### config.mk
export PLATFORM = asap7
export DESIGN_NAME = irq_ctrl_flat
export DESIGN_NICKNAME = d
export VERILOG_FILES = /design/src/rtl/irq_ctrl_if.sv /design/src/rtl/irq_ctrl.sv /design/src/flat_wrapper.sv
export SDC_FILE = /design/constraint.sdc
export NUM_CORES = 1
export LEC_CHECK = 0
export BUFFER_PORTS_ARGS = -buffer_cell BUFx2_ASAP7_75t_R
export CAP_MARGIN = 10
export CORE_AREA = 2.5 2.5 8.4 9.1
export CORNER = TC
export CTS_BUF_LIST = BUFx4_ASAP7_75t_R
export DETAILED_ROUTE_END_ITERATION = 6
export DIE_AREA = 0 0 10.9 11.6
export PLACE_DENSITY = 0.88
export SYNTH_ARGS = -nofsm -noshare
export SYNTH_HDL_FRONTEND = slang
export SYNTH_SLANG_ARGS = --single-unit
### constraint.sdc
# times in ps, capacitances in fF
create_clock -name clk -period 245 [get_ports clk]
set_input_delay 49 -clock clk [delete_from_list [all_inputs] [get_ports clk]]
set_output_delay 49 -clock clk [all_outputs]
set_load 1 [all_outputs]
### src/rtl/irq_ctrl_if.sv
// MIO register-window bus between the CPU side and the interrupt controller.
interface irq_ctrl_if;
    logic        sel;
    logic        we;
    logic [1:0]  reg_addr;
    logic [31:0] wdata;
    logic [31:0] rdata;

    modport master (output sel, output we, output reg_addr, output wdata, input rdata);
    modport slave  (input sel, input we, input reg_addr, input wdata, output rdata);
endinterface

### src/rtl/irq_ctrl.sv
// Interrupt controller: synchronises and edge-detects sources into pending bits,
// masks them into a registered INT level, and exposes PEND/MASK/ACK/VEC registers.
module irq_ctrl #(
    parameter int unsigned N_SRC       = 4,
    parameter int unsigned SYNC_STAGES = 2
) (
    input  logic             clk,
    input  logic             RSTN,
    input  logic [N_SRC-1:0] irq_in,
    irq_ctrl_if.slave        bus,
    output logic             INT
);

    logic [SYNC_STAGES-1:0][N_SRC-1:0] r_sync;
    logic [N_SRC-1:0] r_prev;
    logic [N_SRC-1:0] r_pend;
    logic [N_SRC-1:0] r_mask;
    logic [31:0]      r_rdata;
    logic             r_int;

    logic [N_SRC-1:0] w_s;
    logic [N_SRC-1:0] w_rise;
    logic [N_SRC-1:0] w_act;
    logic [N_SRC-1:0] w_ack_bits;
    logic [N_SRC-1:0] w_pend_d;
    logic             w_ack_wr;
    logic             w_mask_wr;
    logic             w_rd;
    logic [3:0]       w_idx;
    logic [31:0]      w_vec;
    logic [31:0]      w_rdata;
    logic             w_unused;

    assign w_s       = r_sync[SYNC_STAGES-1];
    assign w_rise    = w_s & ~r_prev;
    assign w_act     = r_pend & r_mask;
    assign w_ack_wr  = bus.sel & bus.we & (bus.reg_addr == 2'd2);
    assign w_mask_wr = bus.sel & bus.we & (bus.reg_addr == 2'd1);
    assign w_rd      = bus.sel & ~bus.we;

    assign w_ack_bits = w_ack_wr ? bus.wdata[N_SRC-1:0] : '0;
    // A rise on the same edge as its ACK keeps the bit pending.
    assign w_pend_d   = w_rise | (r_pend & ~w_ack_bits);

    assign w_unused = ^bus.wdata[31:N_SRC];

    // Scan high-to-low so the lowest active index wins.
    always_comb begin
        w_idx = 4'd0;
        for (int i = N_SRC - 1; i >= 0; i--) begin
            if (w_act[i]) begin
                w_idx = 4'(i);
            end
        end
    end

    assign w_vec = {|w_act, 27'd0, w_idx};

    always_comb begin
        w_rdata = 32'd0;
        case (bus.reg_addr)
            2'd0:    w_rdata = 32'(r_pend);
            2'd1:    w_rdata = 32'(r_mask);
            2'd2:    w_rdata = 32'd0;
            default: w_rdata = w_vec;
        endcase
    end

    always_ff @(posedge clk) begin
        if (!RSTN) begin
            r_sync  <= '0;
            r_prev  <= '0;
            r_pend  <= '0;
            r_mask  <= '0;
            r_rdata <= '0;
            r_int   <= 1'b0;
        end else begin
            r_sync[0] <= irq_in;
            for (int k = 1; k < SYNC_STAGES; k++) begin
                r_sync[k] <= r_sync[k-1];
            end
            r_prev <= w_s;
            r_pend <= w_pend_d;
            if (w_mask_wr) begin
                r_mask <= bus.wdata[N_SRC-1:0];
            end
            if (w_rd) begin
                r_rdata <= w_rdata;
            end
            r_int <= |w_act;
        end
    end

    assign bus.rdata = r_rdata;
    assign INT       = r_int;

endmodule

### src/flat_wrapper.sv
// flat-port wrapper written by rule: the top's interface ports become plain ports
module irq_ctrl_flat 
#(
    parameter int unsigned N_SRC       = 4,
    parameter int unsigned SYNC_STAGES = 2
)
  (clk, RSTN, irq_in, INT, bus_sel, bus_we, bus_reg_addr, bus_wdata, bus_rdata);
  irq_ctrl_if bus_i ();
  input  logic clk;
  input  logic RSTN;
  input  logic [N_SRC-1:0] irq_in;
  output logic INT;
  input wire logic [$bits(bus_i.sel)-1:0] bus_sel;
  input wire logic [$bits(bus_i.we)-1:0] bus_we;
  input wire logic [$bits(bus_i.reg_addr)-1:0] bus_reg_addr;
  input wire logic [$bits(bus_i.wdata)-1:0] bus_wdata;
  output wire logic [$bits(bus_i.rdata)-1:0] bus_rdata;
  assign bus_i.sel = bus_sel;
  assign bus_i.we = bus_we;
  assign bus_i.reg_addr = bus_reg_addr;
  assign bus_i.wdata = bus_wdata;
  assign bus_rdata = bus_i.rdata;
  irq_ctrl #(.N_SRC(N_SRC), .SYNC_STAGES(SYNC_STAGES)) u_core (.clk(clk), .RSTN(RSTN), .irq_in(irq_in), .bus(bus_i), .INT(INT));
endmodule
### asap7_excerpts/config.mk
# Some lines of asap7/config.mk
# The design's config.mk overrides what is set with ?=.
export DONT_USE_CELLS          = *x1p*_ASAP7* *xp*_ASAP7*
export DONT_USE_CELLS          += SDF* ICG*
export PLACE_DENSITY ?= 0.60
export MIN_ROUTING_LAYER       ?= M2
export MIN_CLK_ROUTING_LAYER   ?= M4
export MAX_ROUTING_LAYER       ?= M7
### asap7_excerpts/tech.lef
# Some lines of asap7/lef/asap7_tech_1x_201209.lef
LAYER M2
  TYPE ROUTING ;
  DIRECTION HORIZONTAL ;
  WIDTH 0.018 ;
  PITCH 0.045 0.036 ;
END M2
LAYER M3
  TYPE ROUTING ;
  DIRECTION VERTICAL ;
  PITCH 0.036 ;
  WIDTH 0.018 ;
END M3
LAYER M4
  TYPE ROUTING ;
  DIRECTION HORIZONTAL ;
  PITCH 0.048 ;
  WIDTH 0.024 ;
END M4
LAYER M5
  TYPE ROUTING ;
  DIRECTION VERTICAL ;
  PITCH 0.048 ;
  WIDTH 0.024 ;
END M5
LAYER M6
  TYPE ROUTING ;
  DIRECTION HORIZONTAL ;
  PITCH 0.064 ;
  WIDTH 0.032 ;
END M6
LAYER M7
  TYPE ROUTING ;
  DIRECTION VERTICAL ;
  PITCH 0.064 ;
  WIDTH 0.032 ;
  TYPE ROUTING ;
  DIRECTION VERTICAL ;
END M7
# Some lines of asap7/lef/asap7sc7p5t_28_R_1x_220121a.lef
SITE asap7sc7p5t
  CLASS CORE ;
  SIZE 0.054 BY 0.270 ;
END asap7sc7p5t
### asap7_excerpts/setRC.tcl
# Some lines of asap7/setRC.tcl
# Resistance in kohm and capacitance in fF, per um of wire. Final timing uses extracted values instead.
set_layer_rc -layer M2 -resistance 4.62311E-02 -capacitance 1.84542E-01
set_layer_rc -layer M3 -resistance 3.63251E-02 -capacitance 1.53955E-01
set_layer_rc -layer M4 -resistance 2.03083E-02 -capacitance 1.89434E-01
set_layer_rc -layer M5 -resistance 1.93005E-02 -capacitance 1.71593E-01
set_layer_rc -layer M6 -resistance 1.18619E-02 -capacitance 1.76146E-01
set_layer_rc -layer M7 -resistance 1.25311E-02 -capacitance 1.47030E-01
set_wire_rc -signal -resistance 3.23151E-02 -capacitance 1.73323E-01
set_wire_rc -clock -resistance 5.13971E-02 -capacitance 1.44549E-01
### asap7_excerpts/cells.lib
/* Parts of the Liberty data used for synthesis and timing (excerpt, values as in the source).
   Cells: for some kinds of gate, the type with the most instances after synthesis of run 1. Some
   cells of the worst setup path after layout of run 1 are included. Some of that path's arcs have
   their delay table, with only the index points near the path's slews and loads. All files have the
   units and conditions of the first. Other cells, attributes and tables are omitted. */
/* asap7/lib/NLDM/asap7sc7p5t_INVBUF_RVT_TT_nldm_220122.lib.gz */
library (asap7sc7p5t_INVBUF_RVT_TT_nldm_211120) {
  delay_model : table_lookup;
  capacitive_load_unit (1,ff);
  leakage_power_unit : "1pW";
  time_unit : "1ps";
  voltage_unit : "1V";
  input_threshold_pct_fall : 50;
  input_threshold_pct_rise : 50;
  nom_temperature : 25;
  nom_voltage : 0.7;
  output_threshold_pct_fall : 50;
  output_threshold_pct_rise : 50;
  slew_lower_threshold_pct_fall : 10;
  slew_lower_threshold_pct_rise : 10;
  slew_upper_threshold_pct_fall : 90;
  slew_upper_threshold_pct_rise : 90;
  operating_conditions (PVT_0P7V_25C) {
    process : 1;
    temperature : 25;
    voltage : 0.7;
  }
  lu_table_template (delay_template_7x7_x1) {
    variable_1 : input_net_transition;
    variable_2 : total_output_net_capacitance;
  }
  cell (BUFx2_ASAP7_75t_R) {
    area : 0.0729;
    leakage_power () {
      value : 136.426;
    }
    pin (Y) {
      direction : output;
      function : "A";
      timing () {
        related_pin : "A";
        timing_sense : positive_unate;
        timing_type : combinational;
        cell_rise (delay_template_7x7_x1) {
          index_1 ("20, 40");
          index_2 ("1.44, 2.88, 5.76");
          values ( \
            "22.2077, 25.515, 31.5351", \
            "27.6291, 31.04, 37.1229" \
          );
        }
      }
    }
    pin (A) {
      direction : input;
      capacitance : 0.534279;
    }
  }
  cell (INVx1_ASAP7_75t_R) {
    area : 0.04374;
    leakage_power () {
      value : 51.1588;
    }
    pin (Y) {
      direction : output;
      function : "!A";
      timing () {
        related_pin : "A";
        timing_sense : negative_unate;
        timing_type : combinational;
        cell_rise (delay_template_7x7_x1) {
          index_1 ("10, 20, 40");
          index_2 ("1.44, 2.88, 5.76");
          values ( \
            "11.6159, 17.3129, 28.738", \
            "15.2686, 21.1646, 32.4575", \
            "20.6986, 28.2361, 39.9619" \
          );
        }
      }
    }
    pin (A) {
      direction : input;
      capacitance : 0.619928;
    }
  }
}
/* asap7/lib/NLDM/asap7sc7p5t_SEQ_RVT_TT_nldm_220123.lib */
library (asap7sc7p5t_SEQ_RVT_TT_nldm_220123) {
  lu_table_template (delay_template_7x7) {
    variable_1 : input_net_transition;
    variable_2 : total_output_net_capacitance;
  }
  cell (DFFHQNx1_ASAP7_75t_R) {
    area : 0.2916;
    leakage_power () {
      value : 229.737;
    }
    pin (QN) {
      direction : output;
      function : "IQN";
      timing () {
        related_pin : "CLK";
        timing_sense : non_unate;
        timing_type : rising_edge;
        cell_fall (delay_template_7x7) {
          index_1 ("20, 40");
          index_2 ("0.72, 1.44, 2.88");
          values ( \
            "50.4067, 55.6394, 63.9543", \
            "56.0443, 61.2689, 69.5821" \
          );
        }
      }
    }
    pin (CLK) {
      direction : input;
      capacitance : 0.474736;
    }
    pin (D) {
      direction : input;
      capacitance : 0.558822;
    }
    ff (IQN,IQNN) {
      clocked_on : "CLK";
      next_state : "!D";
    }
  }
}
/* asap7/lib/NLDM/asap7sc7p5t_SIMPLE_RVT_TT_nldm_211120.lib.gz */
library (asap7sc7p5t_SIMPLE_RVT_TT_nldm_211120) {
  cell (NAND2x1_ASAP7_75t_R) {
    area : 0.08748;
    leakage_power () {
      value : 91.2355;
    }
    pin (Y) {
      direction : output;
      function : "(!A) + (!B)";
    }
    pin (A) {
      direction : input;
      capacitance : 0.990183;
    }
    pin (B) {
      direction : input;
      capacitance : 0.990331;
    }
  }
}
# The excerpt's cells in the synthesized netlist of run 1

Cells by type:

| library cell                  | count | area (um^2) |
|---|---|---|
| BUFx2                         | 28    | 2.041 |
| DFFHQNx1                      | 26    | 7.582 |
| NAND2x1                       | 13    | 1.137 |
| INVx1                         | 13    | 0.569 |
| types not in the excerpt (20) | 55    | 5.570 |
| all cells                     | 135   | 16.898 |

# Cell delays on the worst setup path of the routed design of run 1

Extracted parasitics: loads include the wires, and delays are computed at the effective capacitance, not at the whole load.

Kind: reg-to-output
Clock arrival at the launching flip-flop: 53.1 ps

Arcs:

| library cell | pins      | edge in and out | input wire delay (ps) | slew at the input (ps) | load capacitance (fF) | arc delay (ps) | output arrival (ps) |
|---|---|---|---|---|---|---|---|
| DFFHQNx1     | CLK to QN | rise to fall    | 0.0                   | 25.6                   | 0.63                  | 51.4           | 104.5 |
| INVx1        | A to Y    | fall to rise    | 0.0                   | 17.6                   | 1.86                  | 16.0           | 120.5 |
| BUFx2        | A to Y    | rise to rise    | 0.1                   | 20.9                   | 1.25                  | 22.0           | 142.6 |

Data arrival time: 142.8 ps
Required time: 196.0 ps
Slack: 53.2 ps

==> flow_summary.toml, run 1 <==
[synthesis]
synth-adder-area-share_pct = 0
ys_types = 24
synth_simple_gate_area_share_pct = 20.1
synth_top_area_share_pct = 44.9
synth_seq_cells = 26
syn_inst = 135
syn-cell-area_um2 = 16.9
synth_comb_area_leader = "simple AND/OR/NAND/NOR gates"
yosysWarningCount = 1
synth-compound-area-share_pct = 16.7
ys_seq_area_share_pct = 44.9
yosys-top-cells-area = "DFFHQNx1 (45%), BUFx2 (12%), NAND2x1 (6.7%)"
synth_top_area_cell = "DFFHQNx1"
synth.avg_cell_area_um2 = 0.125
synthXorXnorAreaFrac_pct = 0

[status]
status = "completed"

[cells_and_area]
final_cell_mix = "TIELOx1 (27), DFFHQNx1 (26), BUFx2 (19)"
diodes = 0
syn_to_final_growth_pct = 11.2
final_area_um2 = 18.8
layout.nets = 197
nFillCells = 217
fin_cells = 199
multiInputGateArea_um2 = 6.21
drive_above_1_share_pct = 31.4
regArea_um2 = 7.58
mostFrequentLayoutCell = "TIELOx1"

[drt]
first_pass_iters = 4
wl_um = 337
ant_nets = 0
wl_per_cell_um = 1.69
vias = 1048
drt_iter0_markers = 14
via_per_inst = 5.27
drc = 0

[critical_path]
worstPathArrival_ps = 143
path_class = "flip-flop to output port"
worst_ep_required_time_ps = 196
startpoint_type = "flip-flop"
cp_max_fo = 2
end_kind = "output port"

[cts]
clk_latency_ps = 53
cts_tree = "built"
clock-root-buffer = "BUFx4"
clk_pin_slew_ps = 26
cts_sinks = 26
htreeDepth = 1
cts-buffers-inserted = 3
postCtsResizedCells = 0
clk_path_buf_depth = 2
postCtsSetupBuffers = 0
cts_hold_buf = 0

[grt]
grt-ovfl-total = 0
globalRoutem2Util_pct = 4.87
grt_usage_pct = 3.18
top_usage_layer = "M3"
grt_pass1_vias = 1018
grt_use_m4_pct = 2.64
grt_pass1_wl_um = 507
m3_usage_pct = 6.45
grt_max_degree = 19

[floorplanning]
fp.dieW_um = 10.9
ios = 75
die_area_um2 = 126
core_area_um2 = 36.2
placementRows = 23
start_util_pct = 46.7
fp.dieH_um = 11.6

[power]
irDropWorstVdd_mv = 5.89
p_leak_nw = 14.3
power_density_nw_per_um2 = 11600
power.total_mw = 0.219

[placed_design]
place_inst = 196
place.gp.congestion = 0.457
io_buffers = 19
dpl_cell_area_um2 = 18.5
dpl.hpwl_um = 289

[timing]
final_hold_viol_count = 0
finClkSkew_ps = 2.43
fin_crit_ps = 192
relSlewSlack_pct = 78.8
setup_viol = 0
fmax_mhz = 5210
drv_slew = 0
tightest_slew_ps = 67.9
rsz0062_at_grt = "no"
fin_tns_setup_ps = 0
fin_crit_sh_pct = 78.3

[flow_run]
cap_violations = 0

[worst_hold_path]
min_path_type = "primary input to flip-flop"
## Yosys cell counts, drive strengths merged
cell,instances
BUF,31
DFFHQN,26
OA211,8
AOI22,1
OR5,1
OR3,1
OR2,1
AO32,4
TIELO,1
INV,15
NAND2,13
OR4,1
OAI22,2
AOI21,1
AND3,1
AND2,7
AND4,2
AO221,1
NOR2,11
OA21,7
## report_power, final
| part | total, mW | leakage [nW] | switching (mW) | internal (mW) |
|---|---|---|---|---|
| sequential | 0.134 | 5.80 | 0.00324 | 0.130 |
| combinational | 0.0274 | 8.10 | 0.0154 | 0.0120 |
| clock | 0.0577 | 0.358 | 0.0352 | 0.0225 |
| total | 0.219 | 14.3 | 0.0539 | 0.165 |
## cell type report
class,instances,share of cell area (%)
Tie cell,27,6.28
Clock buffer,3,1.63
Inverter,15,3.72
Multi-Input combinational cell,62,33.0
Timing Repair Buffer,20,7.84
Sequential cell,26,40.3
Tap cell,46,7.14
## cell families after synthesis
group / Yosys count
flip-flops: 26
buffers and inverters: 46
AO/OA/AOI/OAI: 24
AND/OR/NAND/NOR: 38
other: 1
## routing by layer
layer	part of all wire [%]	vias up	wire [um]
M1	-	423	-
M2	33	522	110
M3	45	76	151
M4	13	27	45
M5	8.9	0	30
M6	0	0	0
M7	0	-	0
## final timing paths
check,cells past startpoint,from,slack [ps],end
hold reg to reg,1,u_core.r_sync[0],47,u_core.w_s[0]
setup / recovery,2,u_core.bus.rdata[1],53,bus_rdata[1]
setup reg to reg,4,u_core.r_mask[2],61,u_core.bus.rdata[1]
hold / removal,2,irq_in[2],11,u_core.r_sync[2]
## stage by stage
step                      utilization, %  hold WS [ps]  worst slack, ps
after global placement              51.0          48.9             35.1
after global routing                51.9          9.58             48.3
after CTS                           51.9          11.1             52.1
after floorplan                        -          48.5             67.6
after detailed placement            51.0          49.7             32.4
final                               51.9          10.9             53.2
## state kept, by name, summed over array words and instances, names as in the netlist
name	flops
u_core.r_pend	4
u_core.r_mask	4
u_core.bus.rdata	5
u_core.r_sync	4
u_core.r_prev	4
u_core.w_s	4
u_core.INT	1
## critical path, stage by stage (launching register included)
cell	delay, ps
DFFHQNx1	51
INVx1	16
BUFx2	22
(Power assumes the default switching activity.)
==> inputs of run 2 (changes only) <==
- CORE_AREA: 2.5 2.5 8.4 9.1 -> 2.5 2.5 8.7 9.5
- DIE_AREA: 0 0 10.9 11.6 -> 0 0 11.2 12
- PLACE_DENSITY: 0.88 -> 0.84
- clock period: 245 -> 170 ps (I/O delays scaled with it)
==> run 2 against run 1 <==
  * The run now ends with setup timing unresolved
  * Worst hold slack lost 3.1 ps
  * Combinational power grew 84%
  * Sequential cell count is the same
  * Cell count grew 12%
  * Largest cell class unchanged
  * Setup slack lost 59 ps
  * Non-clock buffer count grew 19
==> flow_summary.toml, run 2 (same netlist as run 1, synthesis figures left out) <==
[status]
status = "complete, but fails checks"
violations = "setup timing"

[drt]
ant_nets = 0
first_pass_iters = 2
wl_um = 339
drt_iter0_markers = 22
via_per_inst = 5.01
wl_per_cell_um = 1.53
drc = 0
vias = 1112

[floorplanning]
ios = 75
fp.dieW_um = 11.2
fp.dieH_um = 12
placementRows = 25
core_area_um2 = 41.6
die_area_um2 = 134
start_util_pct = 40.7

[critical_path]
crit_chain = "INVx1 > BUFx3"
reg2reg_depth = 3
r2r-start = "u_core.r_mask[0]"
path_buf_inv = 2
crit_family = "flip-flops"
path_class = "flip-flop to output port"
worstPathArrival_ps = 141
cp_max_fo = 2
worst_ep_required_time_ps = 136
crit_slowest_cell = "DFFHQNx1"
worstReg2RegEnd = "u_core.bus.rdata[0]"
slowest_delay_ps = 51
path_depth = 2
end_kind = "output port"
startpoint_type = "flip-flop"
regToRegSetupSlack_ps = -4

[cells_and_area]
drive_above_1_share_pct = 39.0
final_cell_mix = "TIELOx1 (27), DFFHQNx1 (26), BUFx3 (21)"
final_area_um2 = 20.7
largest_reg_flops = 5
mostFrequentLayoutCell = "TIELOx1"
diodes = 0
syn_to_final_growth_pct = 22.3
layout.nets = 216

[cts]
cts_tree = "built"
clk_path_buf_depth = 2
cts-buffers-inserted = 3
clock-root-buffer = "BUFx4"
htreeDepth = 1
cts_sinks = 26
clk_pin_slew_ps = 25
clk_latency_ps = 53

[timing]
rsz0062_at_grt = "yes"
postLayoutSetupSlackWorst_ps = -5.32
setup_viol = 7
hold_ws_ps = 7.75
relSlewSlack_pct = 77.0
fmax_mhz = 5700
tightest_slew_ps = 73.7
finClkSkew_ps = 2.23
fin_crit_sh_pct = 103
fin_crit_ps = 175
drv_slew = 0
final_hold_viol_count = 0

[power]
power_density_nw_per_um2 = 15700
p_leak_nw = 17.2
irDropWorstVdd_mv = 3.52

[grt]
grt-ovfl-total = 0
grt_max_degree = 14
grt_pass1_wl_um = 538
grt_pass1_vias = 1120
grt_usage_pct = 3.09

[worst_hold_path]
min_from = "RSTN"
hold-path-cell-count = 2
holdPathEnd = "u_core.bus.rdata[31]"
min_path_type = "primary input to flip-flop"

[placed_design]
io_buffers = 19
dpl_cell_area_um2 = 19.6
pre_cts_ws_ps = -24.3
dpl.hpwl_um = 290
place.gp.congestion = 0.475

[flow_run]
cap_violations = 0
## run 2: cell count changes in the layout (fill, tap and decap cells not counted)
cell | before | now
BUFx3 | 1 | 21
BUFx6f | 0 | 1
BUFx2 | 19 | 17
## run 2: worst max-delay path by stage
stage | start | end | slack, ps
after floorplan | u_core.r_mask[2] | u_core.bus.rdata[0] | -7
after global placement | bus_reg_addr[0] | u_core.r_mask[2] | -23
after detailed placement | bus_reg_addr[0] | u_core.r_mask[1] | -24
after CTS | u_core.bus.rdata[1] | bus_rdata[1] | -6
after global routing | u_core.r_mask[0] | u_core.bus.rdata[0] | -10
final | u_core.bus.rdata[1] | bus_rdata[1] | -5
## run 2: metal layers
metal | share of wire, % | vias up | wire, um | track usage [%]
M1 | - | 461 | - | -
M2 | 35 | 556 | 117 | 5.28
M3 | 42 | 68 | 144 | 5.66
M4 | 12 | 27 | 41 | 2.32
M5 | 10 | 0 | 35 | 2.05
M6 | 0 | 0 | 0 | 0
M7 | 0 | - | 0 | 0
## run 2: area by class of cell
cell class              instances  area [um2]
clock buffers                   3       0.306
fillers                       231        20.9
inverters                      15       0.700
multi-input cells              62        6.21
flip-flops and latches         26        7.58
well taps                      50        1.46
tie cells                      27        1.18
repair buffers                 39        3.22
## run 2: power by group
group          internal [mW]  total, mW  switching (mW)
Combinational         0.0255     0.0503          0.0247
Clock                 0.0324     0.0825          0.0501
Sequential             0.188      0.192         0.00383
## run 2: repair_timing
| item | 4_1_cts | 5_1_grt |
|---|---|---|
| setup buffers | 2 | 2 |
| hold endpoints to repair | 4 | 0 |
| pin swaps | 8 | 2 |
| hold buffers | 4 | 0 |
| resized for setup | 5 | 1 |
| endpoints found under the setup margin | 8 | 9 |
## run 2: stage by stage
stage	total power [mW]	instances	util (%)	TNS, ps
6_report	0.325	222	49.7	-16.7
3_5_place_dp	0.245	211	47.2	-146
3_3_place_gp	0.244	211	47.2	-138
5_1_grt	0.335	222	49.7	-57.5
2_1_floorplan	0.239	161	-	-19.9
4_1_cts	0.324	220	49.3	-26.9
## run 2: worst register-to-register path: stages, from the launching register on
cell and delay [ps]:
DFFHQNx1 69, OA211x2 39, AO221x1 29, OA211x2 35
==> inputs of run 3 (changes only) <==
- GPL_TIMING_DRIVEN: unset -> 0
- HOLD_SLACK_MARGIN: unset -> 6.0
- REMOVE_ABC_BUFFERS: unset -> 1
==> run 3 against run 2 <==
  * Register-to-register slack about the same
  * Worst hold slack better by 1.9 ps
  * The run still ends with setup timing unresolved
  * Sequential share of layout area grew 0.61 points
  * Total power grew 1.2%
  * Critical path depth rose by 1
  * Critical path type is now flip-flop to flip-flop
  * Sequential cell count unchanged
  * Largest cell class unchanged
  * Cell count is 1.4% lower
  * Clock power increased by 9.0%
==> flow_summary.toml, run 3 (same netlist as run 1, synthesis figures left out) <==
[timing]
rsz0062_at_grt = "yes"
fin_tns_setup_ps = -21.7
drv_slew = 0
finClkSkew_ps = 2.65
fmax_mhz = 5750
setup_viol = 7
fin_crit_sh_pct = 102
relSlewSlack_pct = 77.9
fin_crit_ps = 174
tightest_slew_ps = 70.6
postLayoutSetupSlackWorst_ps = -3.92
final_hold_viol_count = 0

[critical_path]
cp_max_fo = 4
worst_ep_required_time_ps = 224
startpoint_type = "flip-flop"
path_class = "flip-flop to flip-flop"
end_kind = "flip-flop"
worstPathArrival_ps = 228

[cts]
clk_path_buf_depth = 2
clk_pin_slew_ps = 28
cts-buffers-inserted = 3
cts_sinks = 26
cts_tree = "built"
htreeDepth = 1
clock-root-buffer = "BUFx4"
clk_latency_ps = 54

[drt]
wl_per_cell_um = 1.51
first_pass_iters = 2
ant_nets = 0
drt_iter0_markers = 21
drc = 0
wl_um = 331
vias = 1081
via_per_inst = 4.94

[cells_and_area]
final_area_um2 = 20.3
fin_cells = 219
syn_to_final_growth_pct = 20.3
largest_reg_flops = 5
drive_above_1_share_pct = 37.9
final_cell_mix = "TIELOx1 (27), DFFHQNx1 (26), BUFx3 (18)"
mostFrequentLayoutCell = "TIELOx1"
layout.nets = 212
diodes = 0

[floorplanning]
fp.dieH_um = 12
fp.dieW_um = 11.2
die_area_um2 = 134
start_util_pct = 40.7
placementRows = 25
ios = 75
core_area_um2 = 41.6

[flow_run]
cap_violations = 0

[power]
power_density_nw_per_um2 = 16200
power.total_mw = 0.329
p_leak_nw = 16.9
irDropWorstVdd_mv = 4.09

[grt]
grt-ovfl-total = 0
grt_usage_pct = 2.95
grt_max_degree = 19
grt_pass1_wl_um = 504
grt_pass1_vias = 1032

[placed_design]
dpl_cell_area_um2 = 18.5
place_inst = 199
dpl.hpwl_um = 267
io_buffers = 19
pre_cts_ws_ps = -48.9
place.gp.congestion = 0.472

[status]
violations = "setup timing"
status = "complete, but fails checks"

[worst_hold_path]
min_path_type = "primary input to flip-flop"
==> run 3: metal layers <==
layer  vias to the layer above  wire (um)  global-route usage (%)
M2                         527         96                    4.49
M3                          71        149                    5.61
M6                           0          0                       0
M1                         454          -                       -
M7                           -          0                       0
M4                          29         45                    2.56
M5                           0         39                    1.96
==> run 3: what timing repair did <==
| action | in CTS | in global routing |
|---|---|---|
| endpoints found under the setup margin | 9 | 9 |
| resized for setup | 6 | 0 |
| pin swaps | 8 | 3 |
| hold buffers | 4 | 0 |
| setup buffers | 9 | 3 |
| endpoints found under the hold margin | 4 | 0 |
| gates cloned | 0 | 0 |
==> run 3: area by class of cell <==
cell class | count | area, um2
fill | 225 | 21.2
sequential | 26 | 7.58
multi-input combinational | 62 | 6.21
timing repair buffer | 35 | 2.81
tap | 50 | 1.46
tie | 27 | 1.18
inverter | 15 | 0.700
clock buffer | 3 | 0.306
clock inverter | 1 | 0.0729
==> run 3: stage by stage <==
| step | util, % | hold WS [ps] |
|---|---|---|
| after floorplan | - | 37.1 |
| after global placement | 44.6 | 48.9 |
| after detailed placement | 44.6 | 49.4 |
| after CTS | 48.3 | 9.36 |
| after global routing | 48.9 | 8.44 |
| final | 48.9 | 9.68 |
==> run 3: where the power goes <==
| group | switching, mW | internal (mW) | total, mW |
|---|---|---|---|
| Sequential | 0.00391 | 0.188 | 0.192 |
| Combinational | 0.0241 | 0.0228 | 0.0469 |
| Clock | 0.0552 | 0.0347 | 0.0899 |
==> run 3: final timing paths <==
check / to / cells past startpoint / slack (ps) / startpoint
worst max-delay path: u_core.bus.rdata[0] / 3 / -4 / u_core.r_mask[0]
worst min-delay path: u_core.r_pend[2] / 3 / 10 / bus_wdata[2]
worst max register to register: u_core.bus.rdata[0] / 3 / -4 / u_core.r_mask[0]
worst min register to register: u_core.w_s[1] / 1 / 49 / u_core.r_sync[1]
==> run 3: worst max-delay path, stage by stage, from the launching register on <==
cell	delay, ps
DFFHQNx1	71
OA211x2	39
AO221x1	29
OA211x2	35
